==> src/rtl/fpadd_arbiter.sv <==
// Two-requester front end for a shared fixed-latency pipelined fpadd: arbitrates, issues, and routes sums back by tag.
// Define FPADD_ARB_FIXED_PRIO_EN for fixed priority (requester 0 always wins); default is round-robin.
module fpadd_arbiter #(
   parameter int DATA_WIDTH  = 32,
   parameter int ADD_LATENCY = 3
) (
   input  logic                  clk,
   input  logic                  resetn,
   input  logic                  req0_valid,
   output logic                  req0_ready,
   input  logic [DATA_WIDTH-1:0] req0_a,
   input  logic [DATA_WIDTH-1:0] req0_b,
   input  logic                  req1_valid,
   output logic                  req1_ready,
   input  logic [DATA_WIDTH-1:0] req1_a,
   input  logic [DATA_WIDTH-1:0] req1_b,
   output logic                  res0_valid,
   output logic [DATA_WIDTH-1:0] res0_data,
   output logic                  res1_valid,
   output logic [DATA_WIDTH-1:0] res1_data,
   output logic                  add_valid_in,
   output logic [DATA_WIDTH-1:0] add_in1,
   output logic [DATA_WIDTH-1:0] add_in2,
   input  logic [DATA_WIDTH-1:0] add_product,
   input  logic                  add_valid_out,
   output logic                  err
);

   logic                   grant0;
   logic                   grant1;
   logic                   tag_in;
   logic [ADD_LATENCY-1:0] tag_vld;
   logic [ADD_LATENCY-1:0] tag_id;

`ifdef FPADD_ARB_FIXED_PRIO_EN
   always_comb begin
      // NOTE: every always_comb output gets a default first, so no path can infer a latch.
      grant0 = 1'b0;
      grant1 = 1'b0;
      if (req0_valid)      grant0 = 1'b1;
      else if (req1_valid) grant1 = 1'b1;
      if (!resetn) begin
         grant0 = 1'b0;
         grant1 = 1'b0;
      end
   end
`else
   logic last;

   always_comb begin
      // NOTE: every always_comb output gets a default first, so no path can infer a latch.
      grant0 = 1'b0;
      grant1 = 1'b0;
      if (req0_valid && req1_valid) begin
         grant0 = last;
         grant1 = !last;
      end else if (req0_valid) begin
         grant0 = 1'b1;
      end else if (req1_valid) begin
         grant1 = 1'b1;
      end
      if (!resetn) begin
         grant0 = 1'b0;
         grant1 = 1'b0;
      end
   end

   // Reset to 1 so requester 0 wins the first contention; only moves on a real grant.
   always_ff @(posedge clk or negedge resetn) begin
      if (!resetn)     last <= 1'b1;
      else if (grant0) last <= 1'b0;
      else if (grant1) last <= 1'b1;
   end
`endif

   // Ready is the grant itself and is held low while reset is asserted.
   assign req0_ready = grant0;
   assign req1_ready = grant1;

   always_ff @(posedge clk or negedge resetn) begin
      if (!resetn) begin
         add_valid_in <= 1'b0;
         add_in1      <= '0;
         add_in2      <= '0;
         tag_in       <= 1'b0;
      end else begin
         // NOTE: sequential state uses non-blocking assignments so every register samples pre-edge values.
         add_valid_in <= grant0 || grant1;
         if (grant0 || grant1) begin
            add_in1 <= grant1 ? req1_a : req0_a;
            add_in2 <= grant1 ? req1_b : req0_b;
            tag_in  <= grant1;
         end
      end
   end

   // Tag stage i lines up with adder pipeline stage i; the last stage meets add_valid_out.
   always_ff @(posedge clk or negedge resetn) begin
      if (!resetn) begin
         tag_vld <= '0;
         tag_id  <= '0;
      end else begin
         tag_vld[0] <= add_valid_in;
         tag_id[0]  <= tag_in;
         for (int i = 1; i < ADD_LATENCY; i++) begin
            tag_vld[i] <= tag_vld[i-1];
            tag_id[i]  <= tag_id[i-1];
         end
      end
   end

   always_ff @(posedge clk or negedge resetn) begin
      if (!resetn) begin
         res0_valid <= 1'b0;
         res1_valid <= 1'b0;
         res0_data  <= '0;
         res1_data  <= '0;
         err        <= 1'b0;
      end else begin
         res0_valid <= add_valid_out && !tag_id[ADD_LATENCY-1];
         res1_valid <= add_valid_out &&  tag_id[ADD_LATENCY-1];
         if (add_valid_out && !tag_id[ADD_LATENCY-1]) res0_data <= add_product;
         if (add_valid_out &&  tag_id[ADD_LATENCY-1]) res1_data <= add_product;
         // Sticky: the adder produced (or dropped) a result the tag pipeline did not predict.
         if (add_valid_out != tag_vld[ADD_LATENCY-1]) err <= 1'b1;
      end
   end

endmodule

==> config.mk <==
export PLATFORM = asap7
export DESIGN_NAME = fpadd_arbiter
export DESIGN_NICKNAME = d
export VERILOG_FILES = /design/src/rtl/fpadd_arbiter.sv
export SDC_FILE = /design/constraint.sdc
export NUM_CORES = 1
export LEC_CHECK = 0
export ABC_AREA = 1
export BUFFER_PORTS_ARGS = -buffer_cell BUFx2_ASAP7_75t_R
export CORE_MARGIN = 1.5
export CORE_UTILIZATION = 53
export CORNER = TC
export CTS_CLUSTER_DIAMETER = 20
export DETAILED_ROUTE_END_ITERATION = 12
export PLACE_DENSITY = 0.83
export SETUP_SLACK_MARGIN = 5.0
export SYNTH_ARGS = -nofsm -noshare
export SYNTH_HDL_FRONTEND = slang
export SYNTH_SLANG_ARGS = --single-unit
==> constraint.sdc <==
# times in ps, capacitances in fF
create_clock -name clk -period 302 [get_ports clk]
set_clock_uncertainty 20 [all_clocks]
set_input_delay 45.3 -clock clk [delete_from_list [all_inputs] [get_ports clk]]
set_output_delay 45.3 -clock clk [all_outputs]
set_load 1 [all_outputs]
# ---- Word level (Yosys, flattened, before mapping)
# Cells that the tools add are included.
dict set report classes {
  addsub 0
  multipliers 0
  div_mod_pow 0
  magnitude_cmp 0
  n_eq_ne 1
  shifts 0
  n_mux 11
  bitwise_logic 0
  n_reduce_logical 7
}
# cell n
set op_table {}
lappend op_table {{2-to-1 mux 32 bit} 2}
lappend op_table {{2-to-1 mux 1 bit} 9}
lappend op_table {{logical AND 1 bit} 3}
lappend op_table {{logical NOT 1 bit} 2}
lappend op_table {{nonzero test 2 bit} 1}
lappend op_table {{logical OR 1 bit} 1}
lappend op_table {{!= test 1 bit} 1}
dict set report totals {
  register_bits 140
  latchBits 0
  ramBits 0
  romBits 0
  input_bits 165
  output_inout_bits 134
  mem_count 0
}

# ---- Logic depth before layout (Yosys ltp)
# Gate-level depths: netlist of run 1.
dict set report logic_depth {
  word_depth 6
  ltp_mapped 7
  depth_no_buf 5
}

# ---- Worst setup path after synthesis of run 1
# No wires, ideal clock.
dict set report synth_timing {
  path_type {register to register}
  from {register last}
  to {register add_in1[10]}
  t_arrival_ps 177.6
  required_time_ps 257.1
  slack_ps 79.5
  path_stages_with_launch 6
  n_path_buf 2
  synth_period_minus_slack_ps 222.5
  path_cell_list {DFFASRHQNx1 NOR2x2 BUFx4f BUFx4f NOR3x1 OAI21x1}
}
dict set report synth_via {
  elab_chain_cells 4
  elab_cells_between_ends 7
  classes_between {mux: 5; reduce/logical: 2}
}
# element line_no
set synth_lines {}
lappend synth_lines {{from (decl)} 48} ;# logic last;
lappend synth_lines {{from (signal assigned)} 70} ;# if (!resetn) last <= 1'b1;
lappend synth_lines {{from (signal assigned)} 71} ;# else if (grant0) last <= 1'b0;
lappend synth_lines {{from (signal assigned)} 72} ;# else if (grant1) last <= 1'b1;
lappend synth_lines {{logical NOT 1 bit} 56} ;# grant1 = !last;
lappend synth_lines {{2-to-1 mux 1 bit} 54} ;# if (req0_valid && req1_valid) begin
lappend synth_lines {{2-to-1 mux 1 bit} 62} ;# if (!resetn) begin
lappend synth_lines {{2-to-1 mux 32 bit / logical OR 1 bit (equally long branches)} {90, 89}}
lappend synth_lines {{to (signal assigned)} 90} ;# add_in1 <= grant1 ? req1_a : req0_a;
lappend synth_lines {{to (decl)} 22} ;# output logic [DATA_WIDTH-1:0] add_in1,
# Several ways; a longest one is shown, not always the timed one.
# A chain may end at the register's enable or synchronous reset.

# ---- Final worst setup path of run 1
dict set report layout_timing {
  from {input port resetn}
  to {register add_in1[12]}
}
dict set report layout_via {
  elab_chain_cells 2
  elab_cells_between_ends 4
  classes_between {mux: 3; reduce/logical: 1}
}
# element line_no
set layout_lines {}
lappend layout_lines {{from (decl)} 8} ;# input logic resetn,
lappend layout_lines {{2-to-1 mux 1 bit} 62}
lappend layout_lines {{2-to-1 mux 32 bit / logical OR 1 bit (equally long branches)} {90, 89}}
# Several ways; a longest one is shown, not always the timed one.

==> metrics.yaml, run 1 <==
status:
  status: "complete, but fails checks"
  violations: "negative hold slack"
timing:
  fin_crit_ps: 292.5
  whs_ps: -2.032
  finalWorstSetupSlack_ps: 9.515
  hold_viol: 1
  fin_crit_sh_pct: 96.85
  maxSlewViolCount: 0
  rsz0062_at_grt: "yes"
  clock.fmax_mhz: 3419
  finalSetupTns_ps: 0
  slew_headroom_pct: 1.317
  setup_violations: 0
  worst_pin_slew_ps: 315.8
synthesis:
  yosys_warnings: 1
  synth_comb_area_leader: "simple AND/OR/NAND/NOR gates"
  synth-adder-area-share_pct: 0
  syn_area_sq_um: 119.2
  synthArstFlopShare_pct: 100.0
  synthSimpleGateAreaFrac_pct: 24.64
  avgSynthCellArea_sq_um: 0.1382
  yosys.area_share.xor_xnor_pct: 0
  ys.flop_type: "DFFASRHQNx1"
  synth_compound_area_share_pct: 17.73
  synthCells: 862
  synth_cell_type_count: 23
  ys_ff_latch: 140
  yosysSeqAreaShare_pct: 44.54
floorplan:
  top_level_ports: 299
  core-area_sq_um: 222.1
  start_util_pct: 53.65
  die_w_um: 17.99
  dieHeight_um: 17.99
  rows: 55
  dieArea_sq_um: 323.8
worst_setup_path:
  cp_slowest_cell: "BUFx3"
  worstPathRequired_ps: 342
  crit_start: "resetn"
  crit_path_end_kind: "register"
  cp-start-kind: "input port"
  path_class: "input port to register"
  cpPeakStageDelay_ps: 63
  cp_max_fo: 25
  path_depth: 10
  r2r_setup_slack_ps: 12
  path_cells: "BUFx2 -> BUFx2 -> BUFx2 -> BUFx4 -> NAND2x2 -> BUFx3 -> NOR3x1 -> BUFx2 -> OAI21x1 -> BUFx2"
  crit_buf_inv: 7
  rr_startpoint: "last$_DFFE_PN1P_"
  ff2ff_path_depth: 7
  r2r-end: "add_in2[23]$_DFFE_PN0P_"
  arrival_ps: 333
  critPathTopFamily: "buffers and inverters"
  path_common_cell: "BUFx2"
detailed_routing:
  vias_per_cell: 6.054
  wire_per_inst_um: 1.976
  postRouteWirelength_um: 3676
  vias: 11260
  drt_iter0_drc: 237
  ant_nets: 0
  drc_errors: 0
  first_pass_iters: 4
placed_design:
  hpwl_um: 2061
  pre_cts_slack_ps: 23.88
  place_congestion: 0.5443
  io_buffers: 298
cts:
  cts_sinks: 140
  cts_made_buffers: 17
  worstSkewPairLatency_ps: 83
  clockRootBuffer: "BUFx4"
  cts_tree: "built"
  h-tree-depth: 4
  clk_pin_slew_ps: 16
  clockBufferDepth: 2
pwr:
  p_per_area_nw_per_um2: 9941
  power_mw: 1.848
  ir_drop_uv: 4158
  power.leakage_nw: 131.6
min_path:
  hp-start: "req0_b[15]"
  holdPathEnd: "add_in2[15]$_DFFE_PN0P_"
  hold_path_class: "input port to register"
  whs_path_depth: 6
grt:
  grtUsageTotal_pct: 11.95
  first_global_vias: 9847
  grt_pass1_wl_um: 4977
  grt.overflow.total: 0
  grt_max_degree: 138
cells_and_area:
  nets: 1902
  final_cell_mix: "746 x BUFx2, 204 x INVx1, 140 x DFFASRHQNx1, 140 x TIEHIx1, 129 x OAI21x1"
  fillers: 803
  fin_util_pct: 83.68
  antennaDiodeCount: 0
  final_common_cell: "BUFx2"
  drive_above_1_share_pct: 50.06
  area_growth_pct: 55.99
flow_run:
  drv_cap: 0
==> Yosys cell counts, types with 2 or more instances <==
| master | number | area (sq um) |
|---|---|---|
| BUFx6f | 2 | 0.2916 |
| DFFASRHQNx1 | 140 | 53.07 |
| BUFx4f | 21 | 2.449 |
| BUFx5 | 2 | 0.2333 |
| NOR3x1 | 64 | 10.26 |
| OAI21x1 | 129 | 15.05 |
| NAND2x2 | 31 | 4.520 |
| NOR2x1 | 33 | 2.887 |
| AO21x1 | 67 | 5.861 |
| AND2x2 | 33 | 2.887 |
| BUFx3 | 16 | 1.400 |
| INVx1 | 204 | 8.923 |
| BUFx12f | 5 | 1.312 |
| BUFx2 | 8 | 0.5832 |
| NAND2x1 | 98 | 8.573 |
| INVx2 | 2 | 0.1166 |
==> flip-flops by register name, indices dropped and copies added, names as in the netlist <==
| register | count |
|---|---|
| add_in1 | 32 |
| add_in2 | 32 |
| add_valid_in | 1 |
| err | 1 |
| last | 1 |
| res0_data | 32 |
| res0_valid | 1 |
| res1_data | 32 |
| res1_valid | 1 |
| tag_id | 3 |
| tag_in | 1 |
| tag_vld | 3 |
==> metal layers <==
layer	vias to the layer above	wire [um]	track usage, %
M7	-	0	0
M6	0	0	0
M5	2	191	4.396
M4	182	567	6.831
M3	984	1854	24.25
M2	5885	1063	23.30
M1	4207	-	-
==> cells by family after synthesis <==
group,Yosys count
flip-flops,140
AND/OR/NAND/NOR,261
other,1
AO/OA/AOI/OAI,198
buffers and inverters,262
==> tightest hold or removal path, cell delays in order <==
cell and delay, ps:
BUFx2 15, INVx1 9, OAI21x1 8, NAND2x1 10, OAI21x1 9, BUFx2 18
==> repair_timing <==
| item | 4_1_cts | 5_1_grt |
|---|---|---|
| pin swaps | 1 | 1 |
| setup buffers | 2 | 2 |
| setup endpoints to repair | 1 | 24 |
| hold endpoints to repair | 134 | 65 |
| hold buffers | 284 | 166 |
| resized for setup | 4 | 10 |
| cloned | 0 | 1 |
==> worst max path at each step <==
stage | end | slack, ps
2_1_floorplan | add_in1[10]$_DFFE_PN0P_ | 80
3_3_place_gp | add_in1[10]$_DFFE_PN0P_ | 26
4_1_cts | req1_ready | 7
5_1_grt | req1_ready | 0.9
6_report | add_in1[12]$_DFFE_PN0P_ | 10
3_5_place_dp | add_in1[12]$_DFFE_PN0P_ | 24
==> final cells by class <==
cell class              count  area (sq um)  area share (%)
clock buffers              19         3.645           1.961
clock inverters            13         1.939           1.043
inverters                 207         9.142           4.918
multi-input cells         459         50.55           27.19
flip-flops and latches    140         53.07           28.55
well taps                 110         3.208           1.726
tie cells                 140         6.124           3.294
repair buffers            772         58.20           31.31
==> power breakdown <==
| part | internal, mW | switching (mW) |
|---|---|---|
| combinational | 0.356 | 0.356 |
| sequential | 0.570 | 0.0403 |
| clock | 0.274 | 0.251 |
| total | 1.20 | 0.648 |
==> metrics by stage <==
stage / instances / area, sq um / hold slack [ps]
after floorplan: 1001 / 125.2 / -1.368
after global placement: 1373 / 146.4 / 26.72
after detailed placement: 1373 / 146.4 / 27.00
after CTS: 1691 / 173.0 / -35.27
after global routing: 1860 / 185.9 / -1.228
final: 1860 / 185.9 / -2.032
(Power assumes the default switching activity.)
==> inputs of run 2 (changes only) <==
--- a/config.mk
+++ b/config.mk
@@ -12,6 +12,7 @@
 export CORNER = TC
 export CTS_CLUSTER_DIAMETER = 20
 export DETAILED_ROUTE_END_ITERATION = 12
+export MAX_ROUTING_LAYER = M5
 export PLACE_DENSITY = 0.83
 export SETUP_SLACK_MARGIN = 5.0
 export SYNTH_ARGS = -nofsm -noshare
==> run 2 against run 1 <==
Against the previous run:
- the run ends with negative setup slack unresolved
- die area unchanged
- critical path depth down 4
- wire length up 0.92%
- core utilization down 0.30 points
- combinational power down 1%
- design area down 0.36%
- sequential share of layout area up 0.10 points
- clock power up 2%
- non-clock buffer count down 6
==> metrics.yaml, run 2 (synthesis gave the netlist of run 1 again) <==
worst_setup_path:
  rr_startpoint: "last$_DFFE_PN1P_"
  cpPeakStageDelay_ps: 71  # +7 ps
  worstPathRequired_ps: 347  # +5 ps
  arrival_ps: 348  # +16 ps
  path_common_cell: "BUFx2"
  r2r_setup_slack_ps: -1  # -13 ps
  path_cells: "NOR2x2 -> BUFx10 -> NOR3x1 -> BUFx2 -> OAI21x1 -> BUFx2"
  cp_slowest_cell: "DFFASRHQNx1"
  path_class: "register to register"
  crit_path_end_kind: "register"
  cp_max_fo: 55  # +120%
  cp-start-kind: "register"
  ff2ff_path_depth: 6  # -1
  r2r-end: "add_in1[25]$_DFFE_PN0P_"
timing:
  clock.fmax_mhz: 3298  # -3.5%
  fin_crit_ps: 303.2  # +10.70 ps
  maxSlewViolCount: 0  # unchanged
  fin_crit_sh_pct: 100.4  # +3.5 points
  finalWorstSetupSlack_ps: -1.190  # -10.70 ps
  slew_headroom_pct: 22.34  # +21 points
  setup_violations: 1  # +1
  finalSetupTns_ps: -1.190  # -1.190 ps
  worst_pin_slew_ps: 248.5  # -67.26 ps
  hold_viol: 0  # -1
  rsz0062_at_grt: "yes"
cells_and_area:
  multi_input_area_sq_um: 50.49  # -0.12%
  area_growth_pct: 55.43
  antennaDiodeCount: 0  # unchanged
  final_cell_mix: "744 x BUFx2, 204 x INVx1, 140 x DFFASRHQNx1, 140 x TIEHIx1, 129 x OAI21x1"
  fin_util_pct: 83.38  # -0.30 points
  final_common_cell: "BUFx2"
  drive_above_1_share_pct: 49.83  # -0.23 points
  nets: 1896  # -0.32%
  fillers: 809  # +0.75%
  seqCellArea_sq_um: 53.07  # unchanged
cts:
  clk_pin_slew_ps: 16  # about the same
  h-tree-depth: 4  # unchanged
  worstSkewPairLatency_ps: 84  # about the same
  clockBufferDepth: 2  # unchanged
  cts_made_buffers: 17  # unchanged
  cts_tree: "built"
  cts_sinks: 140  # unchanged
  clockRootBuffer: "BUFx4"
floorplan:
  dieHeight_um: 17.99  # unchanged
  dieArea_sq_um: 323.8  # unchanged
  rows: 55  # unchanged
  start_util_pct: 53.65  # unchanged
  die_w_um: 17.99  # unchanged
  top_level_ports: 299  # unchanged
  core-area_sq_um: 222.1  # unchanged
pwr:
  power.leakage_nw: 129.6  # -1.5%
  seq_power_share_pct: 33.1  # about the same
  p_per_area_nw_per_um2: 9995  # +0.54%
  switchingPower_uw: 659.1  # +1.7%
  clockPowerShare_pct: 28.8  # +0.4 points
  p_int_mw: 1.192  # -0.66%
  ir_drop_uv: 3949  # -5.0%
  swShare_pct: 35.60  # +0.54 points
  pwr-share-comb_pct: 38.1  # -0.5 points
detailed_routing:
  postRouteWirelength_um: 3710  # +0.92%
  drc_errors: 0  # unchanged
  first_pass_iters: 4  # unchanged
  vias_per_cell: 6.012  # -0.69%
  vias: 11150  # -1.0%
  wire_per_inst_um: 2.001  # +1.3%
  drt_iter0_drc: 256  # +8.0%
  ant_nets: 0  # unchanged
placed_design:
  pre_cts_slack_ps: 30.16  # +6.284 ps
  hpwl_um: 2034  # -1.3%
  place_congestion: 0.5893  # +8.3%
  io_buffers: 298  # unchanged
min_path:
  hold_path_class: "input port to register"
  hp-start: "add_valid_out"
  holdPathEnd: "err$_DFFE_PN0P_"
  whs_path_depth: 4  # -2
grt:
  first_global_vias: 9767  # -0.81%
  grt_pass1_wl_um: 4964  # -0.26%
  grt_max_degree: 138  # unchanged
  grtUsageTotal_pct: 15.42  # +3.5 points
  grt.overflow.total: 0  # unchanged
status:
  violations: "negative setup slack"
  status: "complete, but fails checks"
flow_run:
  drv_cap: 0  # unchanged
## run 2: cell count changes in the layout (fill, tap and decap cells not counted), moves of 2 or more
cell / previous run / this run
BUFx6f: 12 / 8
BUFx10: 18 / 20
BUFx12f: 2 / 0
BUFx2: 746 / 744
CKINVDCx5p33: 2 / 4
INVx3: 3 / 1
## run 2: area by class of cell
cell class	count	share of cell area, %
Tie cell	140	3.306
Clock inverter	14	1.362
Clock buffer	18	1.913
Tap cell	110	1.732
Multi-Input combinational cell	459	27.26
Timing Repair Buffer	766	30.84
Inverter	207	4.936
Sequential cell	140	28.65
## run 2: critical path, delay by kind of cell, from the launching register on
family	cells	cell delay [ps]
AO/OA/AOI/OAI	1	12
flip-flops	1	71
buffers and inverters	3	92
AND/OR/NAND/NOR	2	58
## run 2: worst max-delay path by stage
stage                                 from                       to  slack [ps]  cells past startpoint
after CTS                 last$_DFFE_PN1P_               req1_ready           7                      3
after global routing      last$_DFFE_PN1P_  add_in1[16]$_DFFE_PN0P_           1                      7
after floorplan           last$_DFFE_PN1P_  add_in1[10]$_DFFE_PN0P_          80                      5
final                     last$_DFFE_PN1P_  add_in1[25]$_DFFE_PN0P_          -1                      6
after detailed placement            resetn   add_in1[5]$_DFFE_PN0P_          30                      5
after global placement              resetn   add_in1[4]$_DFFE_PN0P_          33                      5
## run 2: repair_timing
action,CTS,global route
endpoints found under the setup margin,0,2
setup buffers,0,3
gates resized for setup,0,1
hold endpoints to repair,138,65
hold buffers,284,164
## run 2: stage by stage
step	power (mW)	hold slack, ps	instance area (sq um)	instances
2_1_floorplan	0.9871	-1.368	125.2	1001
3_3_place_gp	1.158	26.85	146.2	1371
3_5_place_dp	1.165	26.96	146.2	1371
4_1_cts	1.789	-36.00	173.0	1687
5_1_grt	1.904	0.3663	185.2	1854
6_report	1.851	3.782	185.2	1854
## run 2: routing by layer
metal	wire length [um]	share of wire [%]	global-route usage [%]
M2	1090	29	24.60
M3	1905	51	23.85
M4	520	14	5.710
M5	193	5.2	3.961
M6	0	0	-
M7	0	0	-
## run 2: power groups by stage
| stage | Sequential [mW] | Clock [mW] | Combinational (mW) |
|---|---|---|---|
| floorplan | 0.613 | 0 | 0.374 |
| global placement | 0.616 | 0 | 0.542 |
| detailed placement | 0.618 | 0 | 0.546 |
| CTS | 0.609 | 0.539 | 0.641 |
| global route | 0.615 | 0.553 | 0.735 |
| finish | 0.612 | 0.533 | 0.706 |
==> inputs of run 3 (changes only) <==
--- a/config.mk
+++ b/config.mk
@@ -13,7 +13,7 @@
 export CTS_CLUSTER_DIAMETER = 20
 export DETAILED_ROUTE_END_ITERATION = 12
 export MAX_ROUTING_LAYER = M5
-export PLACE_DENSITY = 0.83
+export PLACE_DENSITY = 0.88
 export SETUP_SLACK_MARGIN = 5.0
 export SYNTH_ARGS = -nofsm -noshare
 export SYNTH_HDL_FRONTEND = slang
==> run 3 against run 2 <==
Against the previous run:
- the flow still finishes with violations (negative setup slack)
- power down 0.17%
- clock power down 2%
- register-to-register slack better by 6 ps
- fmax down 1.2%
- critical path type is now register to output port
- wire length up 6.5%
- critical endpoint is now req0_ready
==> metrics.yaml, run 3 (synthesis gave the netlist of run 1 again) <==
status:
  status: "complete, but fails checks"
  violations: "negative setup slack"
pwr:
  swShare_pct: 35.54  # -0.063 points
  ir_drop_uv: 4155  # +5.2%
  switchingPower_uw: 656.8  # -0.35%
  power_mw: 1.848  # -0.17%
  seq_power_share_pct: 33.1  # about the same
  p_int_mw: 1.191  # about the same
  pwr-share-comb_pct: 38.5  # +0.4 points
  power.leakage_nw: 131.6  # +1.5%
  clockPowerShare_pct: 28.4  # -0.4 points
  p_per_area_nw_per_um2: 9923  # -0.72%
cts:
  h-tree-depth: 4  # unchanged
  clk_pin_slew_ps: 18  # +2 ps
  clockRootBuffer: "BUFx4"
  cts_sinks: 140  # unchanged
  clockBufferDepth: 2  # unchanged
  cts_made_buffers: 17  # unchanged
  cts_tree: "built"
  worstSkewPairLatency_ps: 83  # about the same
cells_and_area:
  fin_util_pct: 83.84  # +0.46 points
  final_common_cell: "BUFx2"
  nets: 1899  # +0.16%
  area_growth_pct: 56.28
  final_cell_mix: "740 x BUFx2, 203 x INVx1, 140 x DFFASRHQNx1, 140 x TIEHIx1, 129 x OAI21x1"
  antennaDiodeCount: 0  # unchanged
  drive_above_1_share_pct: 50.11  # +0.29 points
detailed_routing:
  postRouteWirelength_um: 3951  # +6.5%
  vias_per_cell: 6.295  # +4.7%
  first_pass_iters: 4  # unchanged
  drc_errors: 0  # unchanged
  drt_iter0_drc: 257  # +0.39%
  wire_per_inst_um: 2.129  # +6.4%
  vias: 11680  # +4.8%
  ant_nets: 0  # unchanged
worst_setup_path:
  cp_max_fo: 2  # -96%
  ff2ff_path_depth: 7  # +1
  cp-start-kind: "register"
  worstPathRequired_ps: 237  # -111 ps
  rr_startpoint: "last$_DFFE_PN1P_"
  path_class: "register to output port"
  crit_start: "last$_DFFE_PN1P_"
  arrival_ps: 242  # -107 ps
  crit_path_end_kind: "output port"
floorplan:
  die_w_um: 17.99  # unchanged
  top_level_ports: 299  # unchanged
  core-area_sq_um: 222.1  # unchanged
  dieArea_sq_um: 323.8  # unchanged
  dieHeight_um: 17.99  # unchanged
  rows: 55  # unchanged
  start_util_pct: 53.65  # unchanged
timing:
  fin_crit_ps: 306.8  # +3.645 ps
  slew_headroom_pct: 25.04  # +2.7 points
  hold_viol: 0  # unchanged
  worst_pin_slew_ps: 239.9  # -8.639 ps
  maxSlewViolCount: 0  # unchanged
  clock.fmax_mhz: 3259  # -1.2%
  finalWorstSetupSlack_ps: -4.836  # -3.645 ps
  finalSetupTns_ps: -4.836  # -3.645 ps
  fin_crit_sh_pct: 101.6  # +1.2 points
  rsz0062_at_grt: "yes"
  setup_violations: 1  # unchanged
flow_run:
  drv_cap: 0  # unchanged
grt:
  grt.overflow.total: 0  # unchanged
  grt_pass1_wl_um: 5220  # +5.2%
  grt_max_degree: 135  # -2.2%
  first_global_vias: 10010  # +2.5%
  grtUsageTotal_pct: 16.37  # +0.95 points
placed_design:
  place_congestion: 0.5947  # +0.92%
  io_buffers: 298  # unchanged
  pre_cts_slack_ps: 18.42  # -11.74 ps
  hpwl_um: 2060  # +1.3%
min_path:
  hp-start: "req1_a[0]"
  hold_path_class: "input port to register"
  whs_path_depth: 5  # +1
run 3: cell types whose count changed in the layout (fill, tap and decap cells not counted), sizes merged:
cell,before,now
BUF,784,787
CKINVDC,5,4
run 3: per-stage QoR:
step                      instance area (sq um)  hold slack (ps)  std cells
after floorplan                           125.2           -1.368       1001
after CTS                                 173.7           -34.67       1692
final                                     186.2            2.251       1856
after global routing                      186.2          -0.3901       1856
after detailed placement                  146.4            27.19       1372
after global placement                    146.4            26.94       1372
run 3: per-layer routing:
metal  vias up  GRT usage, %  routed length, um
M1        4199             -                  -
M2        6115         26.10               1120
M6           0             -                  0
M3        1166         26.01               2033
M7           -             -                  0
M4         204         5.228                575
M5           0         4.172                220
run 3: timing repair:
item                       CTS  global route
hold endpoints to repair   135            82
hold buffers               283           162
setup endpoints to repair    1            36
setup buffers                5             2
pin swaps                    2             3
gates cloned                 1             1
gates resized for setup      7             4
run 3: worst paths after layout:
kind	to	slack, ps
setup reg to reg	add_in1[30]$_DFFE_PN0P_	5
setup / recovery	req0_ready	-5
hold reg to reg	tag_id[2]$_DFF_PN0_	22
min in group asynchronous	add_in1[23]$_DFFE_PN0P_	17
max in group asynchronous	res1_data[2]$_DFFE_PN0P_	159
hold / removal	add_in1[0]$_DFFE_PN0P_	2
run 3: critical path, stage by stage (launching register included):
cell and delay (ps):
DFFASRHQNx1 71, BUFx3 26, INVx2 7, OA211x2 32
BUFx3 21
run 3: cell type report:
type                    instances  area, sq um
repair buffers                769        58.13
flip-flops and latches        140        53.07
multi-input cells             459        50.81
fillers                       749        35.90
inverters                     207        9.156
tie cells                     140        6.124
clock buffers                  18        3.572
well taps                     110        3.208
clock inverters                13        2.158
run 3: power groups by stage:
stage / sequential (mW) / combinational (mW) / clock, mW
final: 0.611 / 0.712 / 0.524
after global routing: 0.615 / 0.741 / 0.542
after CTS: 0.608 / 0.644 / 0.523
after detailed placement: 0.618 / 0.549 / 0
after global placement: 0.616 / 0.543 / 0
after floorplan: 0.613 / 0.374 / 0
